[src/rtl/ripple_carry_adder_pkg.sv]
// Shared bit-level helpers for the ripple-carry adder slice.
// Keeping the full-adder equations here lets other datapath leaves reuse them.
package ripple_carry_adder_pkg;

    localparam int unsigned DEFAULT_WIDTH = 4;

    function automatic logic fa_sum(input logic a, input logic b, input logic cin);
        return a ^ b ^ cin;
    endfunction

    // Generate term a&b, propagate term a^b gated by the incoming carry.
    function automatic logic fa_carry(input logic a, input logic b, input logic cin);
        return (a & b) | (cin & (a ^ b));
    endfunction

endpackage

[src/rtl/ripple_carry_adder_full_adder.sv]
// One-bit full adder stage; the top chains WIDTH of these through cin/cout.
module full_adder
    import ripple_carry_adder_pkg::*;
(
    input  logic a,
    input  logic b,
    input  logic cin,
    output logic s,
    output logic cout
);

    assign s    = fa_sum(a, b, cin);
    assign cout = fa_carry(a, b, cin);

endmodule

[src/rtl/ripple_carry_adder.sv]
// WIDTH-bit ripple-carry adder exposing every stage carry, with an optional
// output register so intermediate carries can be tapped one cycle later.
module ripple_carry_adder
    import ripple_carry_adder_pkg::*;
#(
    parameter int unsigned WIDTH   = DEFAULT_WIDTH,
    parameter bit          REG_OUT = 1'b1
) (
    input  logic             clk,
    input  logic             rst,
    input  logic [WIDTH-1:0] A,
    input  logic [WIDTH-1:0] B,
    input  logic             Cin,
    output logic [WIDTH-1:0] Sum,
    output logic [WIDTH-1:0] Cout
);

    // carry[i] is the carry into stage i; carry[WIDTH] is the final carry-out.
    logic [WIDTH:0]   carry;
    logic [WIDTH-1:0] sum_comb;

    assign carry[0] = Cin;

    for (genvar i = 0; i < WIDTH; i++) begin : g_stage
        full_adder u_fa (
            .a    (A[i]),
            .b    (B[i]),
            .cin  (carry[i]),
            .s    (sum_comb[i]),
            .cout (carry[i+1])
        );
    end

    if (REG_OUT) begin : g_reg
        always_ff @(posedge clk or posedge rst) begin
            if (rst) begin
                Sum  <= '0;
                Cout <= '0;
            end else begin
                Sum  <= sum_comb;
                Cout <= carry[WIDTH:1];
            end
        end
    end else begin : g_comb
        // Clock and reset have no role in the combinational build.
        logic unused_clk_rst;
        assign unused_clk_rst = clk | rst;

        assign Sum  = sum_comb;
        assign Cout = carry[WIDTH:1];
    end

endmodule

[config.mk]
export PLATFORM = ihp-sg13g2
export DESIGN_NAME = ripple_carry_adder
export DESIGN_NICKNAME = d
export VERILOG_FILES = /design/src/rtl/ripple_carry_adder_pkg.sv /design/src/rtl/ripple_carry_adder_full_adder.sv /design/src/rtl/ripple_carry_adder.sv
export SDC_FILE = /design/constraint.sdc
export NUM_CORES = 1
export LEC_CHECK = 0
export BUFFER_PORTS_ARGS = -buffer_cell sg13g2_buf_2
export CAP_MARGIN = 20
export CORE_AREA = 20 20 83 86
export CTS_CLUSTER_DIAMETER = 60
export CTS_CLUSTER_SIZE = 8
export DETAILED_ROUTE_END_ITERATION = 10
export DIE_AREA = 0 0 103 106
export PLACE_DENSITY = 0.37
export SYNTH_ARGS = -nofsm -noshare
export SYNTH_HDL_FRONTEND = slang
export SYNTH_SLANG_ARGS = --single-unit
[constraint.sdc]
create_clock -name clk -period 0.8 [get_ports clk]
set_input_delay 0.08 -clock clk [delete_from_list [all_inputs] [get_ports clk]]
set_output_delay 0.08 -clock clk [all_outputs]
set_load 0.01 [all_outputs]
Word-level counts from Yosys, hierarchy flattened
Index checks and enable logic that the tools add are counted.
{"block": "word_totals", "out_inout_bits": 8, "inputBits": 11, "ff_bits": 8, "wordCells": 22}
{"block": "op_classes", "bitwise_logic": 20}
{"op": "AND 1 bit", "n": 8}
{"op": "XOR 1 bit", "n": 8}
{"op": "OR 1 bit", "n": 4}

Depth between registers and ports, before layout
Gate-level depths: netlist of run 1.
{"block": "logic_depth", "word_depth": 9, "mapped_depth": 5, "depth_no_buf": 5}

Cells and area by module
A second synthesis of run 1 with hierarchy kept.
{"block": "hier_totals", "cells_unflattened": 29, "hier_area_um2": 609.6}
{"module": "ripple_carry_adder", "area_each_um2": 399.2, "cells_each": 9, "seq_area_each_um2": 391.9, "n_inst": 1}
{"module": "full_adder", "area_each_um2": 52.6, "cells_each": 5, "seq_area_each_um2": 0.0, "n_inst": 4}

Least setup slack after synthesis of run 1
OpenSTA, ideal clock, no wires.
{"block": "synth_path", "path_kind": "input-to-reg", "start": "input port B[0]", "end": "register Cout[3]", "setup_slack_ns": 0.021, "required_ns": 0.679, "cell_stages": 5, "setup_time_ns": 0.121, "t_arrival_ns": 0.658, "path_buffers": 0, "path_cell_list": "a21o_2 > nand2_1 > a221oi_1 > a21oi_1 > nor2_1"}
{"block": "synth_between", "elab_chain_len": 9, "elab_cells_between_ends": 10, "cone_classes": "10 x bitwise"}
{"element": "start, declared", "line": "ripple_carry_adder.sv:12", "rtl": "input logic [WIDTH-1:0] B,"}
{"element": "XOR 1 bit", "line": "ripple_carry_adder_pkg.sv:13", "rtl": "return (a & b) | (cin & (a ^ b));"}
{"element": "AND 1 bit", "line": "ripple_carry_adder_pkg.sv:13"}
{"element": "OR 1 bit (*)", "line": "ripple_carry_adder_pkg.sv:13"}
{"element": "AND 1 bit (*)", "line": "ripple_carry_adder_pkg.sv:13"}
{"element": "OR 1 bit (*)", "line": "ripple_carry_adder_pkg.sv:13"}
{"element": "AND 1 bit (*)", "line": "ripple_carry_adder_pkg.sv:13"}
{"element": "OR 1 bit (*)", "line": "ripple_carry_adder_pkg.sv:13"}
{"element": "net g_stage[2].u_fa.cout", "line": "ripple_carry_adder_full_adder.sv:9", "rtl": "output logic cout"}
{"element": "AND 1 bit (*)", "line": "ripple_carry_adder_pkg.sv:13"}
{"element": "OR 1 bit (*)", "line": "ripple_carry_adder_pkg.sv:13"}
{"element": "net g_stage[3].u_fa.cout", "line": "ripple_carry_adder_full_adder.sv:9"}
{"element": "end signal, assigned", "line": "ripple_carry_adder.sv:41", "rtl": "Cout <= carry[WIDTH:1];"}
{"element": "end, declared", "line": "ripple_carry_adder.sv:15", "rtl": "output logic [WIDTH-1:0] Cout"}
Mark *: on every way through the listed nets, which the timed path passes. The rest lies on a longest branch.

Worst setup path in the final report of run 1
Ends and elaborated chain as after synthesis.

==> flow_metrics.tcl, run 1 <==
set metrics [dict create \
    layout.nets 76 \
    min_period_ns 0.712 \
    grt_pass1_vias 305 \
    grtUsagemetal3_pct 2.90 \
    synth_warnings 1 \
    grt_busiest_layer "Metal2" \
    finalPower_uw 910 \
    numCtsBuffers 3 \
    grt_overflow 0 \
    cts.sinks 8 \
    netlist_instances 32 \
    gp_congestion 0.488 \
    ant_nets 0 \
    post_cts_resize_count 0 \
    final_area_um2 916 \
    synth_cell_types 12 \
    grt_pass1_wl_um 1840 \
    syn2layout_area_growth_pct 41.1 \
    synth_top_area_share_pct 60.3 \
    core_um2 3770 \
    place_inst 60 \
    grtUsagemetal2_pct 4.09 \
    startpoint_type "input port" \
    outcome "finished, final reports clean" \
    syn_nets 43 \
    grt_max_degree 9 \
    io_buffers 18 \
    hp-class "in -> reg" \
    drtPass1Iterations 2 \
    h-tree-depth 1 \
    clockRootBuffer "buf_2" \
    netlist_top_cells_area "dfrbpq_1, xnor2_1, a21oi_1, nand2_1, a21o_2" \
    worstPathRequired_ns 0.84 \
    syn-cell-area_um2 650 \
    grt_antenna_before_repair 0 \
    use_metal4_pct 0 \
    crit_path_start "B[0]" \
    arrival_ns 0.75 \
    setup_viol 0 \
    cts_tree "done" \
    cts_setup_buffers 0 \
    seq_area_frac_synth_pct 60.3 \
    vias_per_cell 4.68 \
    finalHoldViolations 0 \
    ys_seq_elements 8 \
    drv_slew 0 \
    hold_ws_ns 0.0981 \
    power_leakage_nw 182 \
    maxCapViolCount 0 \
    diodes 0 \
    yosys.area.top_type "dfrbpq_1" \
    num_tap_cells 0 \
    period_share_pct 89.0 \
    clockBufferDepth 2 \
    ctsHoldBuffers 0 \
    dieArea_um2 10900 \
    tns_ns 0 \
    route.detailed.drc 0 \
    io_pins 19 \
    ir_worst_vdd_uv 972 \
    setup.worst_path.class "in -> reg" \
    slew-limit-headroom_pct 91.6 \
    max_freq_mhz 1400 \
    critPathMaxFanout 4 \
    rsz0062_at_grt "false" \
    final_cells 63 \
    clkTransAtPathRegs_ns 0.04 \
    drive_gt1_share_pct 39.7 \
    die_y_um 106 \
    drtIter0Drc 10 \
    endpoint "Cout[3]" \
    worst_setup_path_end_kind "register" \
    syn_avg_cell_area_um2 20.3 \
    tightestPinTransition_ns 0.210 \
    wl_um 1260 \
    p_per_area_nw_per_um2 993 \
    num_vias 295 \
    grt_usage_pct 1.71 \
    drv_fanout 0 \
    start_util_pct 17.2 \
    dpl-instance-area_um2 889 \
    drt-wirelength-per-cell_um 20.1 \
    fp.dieW_um 103 \
    fp-row-count 16 \
]
power breakdown:
part / switching, mW / internal [mW] / total [mW]
logic: 0.0679 / 0.0789 / 0.147
registers: 0.00663 / 0.599 / 0.605
clock network: 0.0836 / 0.0740 / 0.158
state kept, by name (all words and copies together) (netlist names):
signal,flops
Cout,4
Sum,4
how the worst min path moves through the flow:
stage                     start  cells past startpoint  endpoint
after global placement     A[3]                      3   Cout[3]
after global routing       A[3]                      3   Cout[3]
final                      A[3]                      3   Cout[3]
after detailed placement   A[3]                      3   Cout[3]
after CTS                  A[3]                      3   Cout[3]
after floorplan            A[0]                      1    Sum[0]
kinds of logic (layout without fill, tap and decap cells):
kind of cell	after synthesis	in the layout	synth area share (%)
AOI/OAI and AO/OA	6	6	10.1
xor gates and xnor gates	8	8	17.9
buffers and inverters	2	33	1.68
DFF	8	8	60.3
and+or+nand+nor	8	8	10.1
cell type report:
type | instances | area (µm²)
Inverter | 2 | 10.9
Timing Repair Buffer | 28 | 240
Clock buffer | 3 | 27.2
Multi-Input combinational cell | 22 | 247
Sequential cell | 8 | 392
Fill cell | 269 | 2860
stage by stage:
| stage | util [%] | setup slack (ns) |
|---|---|---|
| 2_1_floorplan | - | 0.0209 |
| 3_3_place_gp | 23.6 | -0.0761 |
| 3_5_place_dp | 23.6 | -0.0853 |
| 4_1_cts | 24.3 | 0.0787 |
| 5_1_grt | 24.3 | 0.0367 |
| 6_report | 24.3 | 0.0881 |
layer usage:
layer   wire length (µm)  vias up
Metal1                 -      173
Metal3               663        0
Metal4                 0        0
Metal5                 0        -
Metal2               601      122
synthesized netlist by cell type (all sizes together):
master and count:
nand3 1, dfrbpq 8, nand2 3, a21o 1, or2 2, a221oi 1, inv 2, a21oi 4
xnor2 7, xor2 1, nor2 2
layout by cell type (no fill, tap or decap):
cell,synthesis,routed
a21oi_1,4,4
or2_1,1,1
inv_1,2,2
xnor2_1,7,7
a221oi_1,1,1
a21o_2,1,1
dfrbpq_1,8,8
buf_1,0,8
xor2_1,1,1
nand3_1,1,1
or2_2,1,1
buf_2,0,23
nand2_1,3,3
nor2_1,2,2
critical path, stage by stage:
cell	delay (ns)
buf_2	0.06
a21o_2	0.11
nand3_1	0.09
a221oi_1	0.16
buf_2	0.13
a21oi_1	0.07
nor2_1	0.06
No activity file was read; power rests on OpenSTA's default activity.
==> run 2, diff against run 1 <==
--- a/config.mk
+++ b/config.mk
@@ -6,8 +6,9 @@
 export NUM_CORES = 1
 export LEC_CHECK = 0
 export BUFFER_PORTS_ARGS = -buffer_cell sg13g2_buf_2
-export CAP_MARGIN = 20
+export CAP_MARGIN = 30
 export CORE_AREA = 20 20 83 86
+export CTS_BUF_LIST = sg13g2_buf_8
 export CTS_CLUSTER_DIAMETER = 60
 export CTS_CLUSTER_SIZE = 8
 export DETAILED_ROUTE_END_ITERATION = 10
==> run 2 against run 1 <==
Compared with the run above: via count stayed put; highest routed layer unchanged; combinational power barely moved; clock power up 140%; final cell count increased by 1.6%; power up 25%; utilization increased by 1.5 points; critical path depth unchanged.
==> flow_metrics.tcl, run 2 (same netlist as run 1, synthesis figures left out) <==
set metrics [dict create \
    holdCritStartpoint "A[3]" \
    setup_ws_ns 0.0470 \
    grt_usage_pct 1.75 \
    p_seq_share_pct 53.4 \
    cts_tree "done" \
    clock_power_share_pct 33.4 \
    comb_power_share_pct 13.2 \
    startpoint_type "input port" \
    hp-class "in -> reg" \
    cp_cell_sequence "buf_2 -> a21o_2 -> nand3_1 -> a221oi_1 -> buf_2 -> a21oi_2 -> nor2_1" \
    core_um2 3770 \
    fp.dieW_um 103 \
    vias_per_cell 4.61 \
    start_util_pct 17.2 \
    slew-limit-headroom_pct 91.6 \
    period_share_pct 94.1 \
    ant_nets 0 \
    h-tree-depth 1 \
    io_pins 19 \
    fillCellCount 266 \
    ir_worst_vdd_uv 1030 \
    arrival_ns 0.76 \
    num_tap_cells 0 \
    clockBufferDepth 2 \
    drt-wirelength-per-cell_um 19.7 \
    final_common_cell "buf_2" \
    min_to "Cout[3]" \
    grt_antenna_before_repair 0 \
    grt_pass1_wl_um 1870 \
    tightestPinTransition_ns 0.211 \
    finalHoldViolations 0 \
    setup.worst_path.class "in -> reg" \
    switching_share_pct 15.9 \
    crit_top_cell "buf_2" \
    fp-row-count 16 \
    grt_max_degree 9 \
    hold_ws_ns 0.125 \
    internal_power_uw 957 \
    drv_fanout 0 \
    dieArea_um2 10900 \
    grt_overflow 0 \
    clockRootBuffer "buf_8" \
    crit_family "compound AO/OA/AOI/OAI gates" \
    worst_setup_path_end_kind "register" \
    num_vias 295 \
    power_leakage_nw 180 \
    switchingPower_uw 181 \
    drive_gt1_share_pct 40.6 \
    diodes 0 \
    drtIter0Drc 14 \
    drtPass1Iterations 2 \
    outcome "finished, final reports clean" \
    syn2layout_area_growth_pct 49.7 \
    slowest_delay_ns 0.17 \
    min_period_ns 0.753 \
    max_freq_mhz 1330 \
    dpl_worst_slack_ns -0.0853 \
    setup_viol 0 \
    gp_congestion 0.488 \
    numCtsBuffers 3 \
    worstPathRequired_ns 0.80 \
    drv_slew 0 \
    clkTransAtPathRegs_ns 0.02 \
    ctsHoldBuffers 0 \
    die_y_um 106 \
    wl_um 1260 \
    p_per_area_nw_per_um2 1170 \
    hold_depth 3 \
    final_cell_mix "buf_2, buf_1, dfrbpq_1" \
    io_buffers 18 \
    layout.nets 77 \
    crit_buf_inv 2 \
    critPathMaxFanout 4 \
    route.detailed.drc 0 \
    worst_path_max_delay_cell "a221oi_1" \
    reg.largest.list "Cout x4, Sum x4" \
    grt_pass1_vias 303 \
    maxCapViolCount 0 \
    cts.sinks 8 \
]
==> run 2: cell count changes in the layout (fill, tap and decap cells not counted) <==
cell	before	now
buf_2	23	20
buf_8	0	3
a21oi_1	4	3
a21oi_2	0	1
buf_1	8	9
==> run 2: what timing repair did <==
| item | CTS | global route |
|---|---|---|
| endpoints found under the setup margin | 0 | 1 |
| setup buffers | 0 | 1 |
| gates resized for setup | 0 | 1 |
==> run 2: per-layer routing <==
layer   GRT usage [%]  wire, µm  up-vias
Metal1              -         -      177
Metal2           4.32       602      118
Metal3           2.90       657        0
Metal4              0         0        0
Metal5              0         0        -
==> run 2: per-stage QoR <==
step / TNS, ns / std cells / instance area (µm²) / util (%) / total power, mW
after global routing: -0.00265 / 64 / 973 / 25.8 / 1.18
after floorplan: 0 / 32 / 650 / - / 0.674
after detailed placement: -0.146 / 60 / 889 / 23.6 / 0.763
final: 0 / 64 / 973 / 25.8 / 1.14
after CTS: 0 / 63 / 960 / 25.4 / 1.15
after global placement: -0.138 / 60 / 889 / 23.6 / 0.765
==> run 2: how the worst max path moves through the flow <==
stage,start,to,slack (ns),depth (start not counted)
2_1_floorplan,B[0],Cout[3],0.02,5
3_3_place_gp,B[0],Cout[3],-0.08,7
3_5_place_dp,B[0],Cout[3],-0.09,7
4_1_cts,B[0],Cout[3],0.04,7
5_1_grt,B[0],Cout[3],-0.003,7
6_report,B[0],Cout[3],0.05,7
==> run 2: area by class of cell <==
type / count / area [µm²] / area share [%]
Sequential cell: 8 / 392 / 40.3
Multi-Input combinational cell: 22 / 252 / 25.9
Timing Repair Buffer: 29 / 247 / 25.4
Clock buffer: 3 / 70.8 / 7.28
Inverter: 2 / 10.9 / 1.12
==> run 2: worst min-delay path: stages <==
cell	delay [ns]
buf_2	0.07
a21oi_2	0.03
nor2_1	0.03
==> run 2: power by group through the flow <==
stage	clock (mW)	combinational, mW	sequential (mW)
global route	0.406	0.167	0.610
floorplan	0	0.0489	0.625
global placement	0	0.153	0.612
CTS	0.389	0.152	0.608
detailed placement	0	0.152	0.611
finish	0.380	0.150	0.608
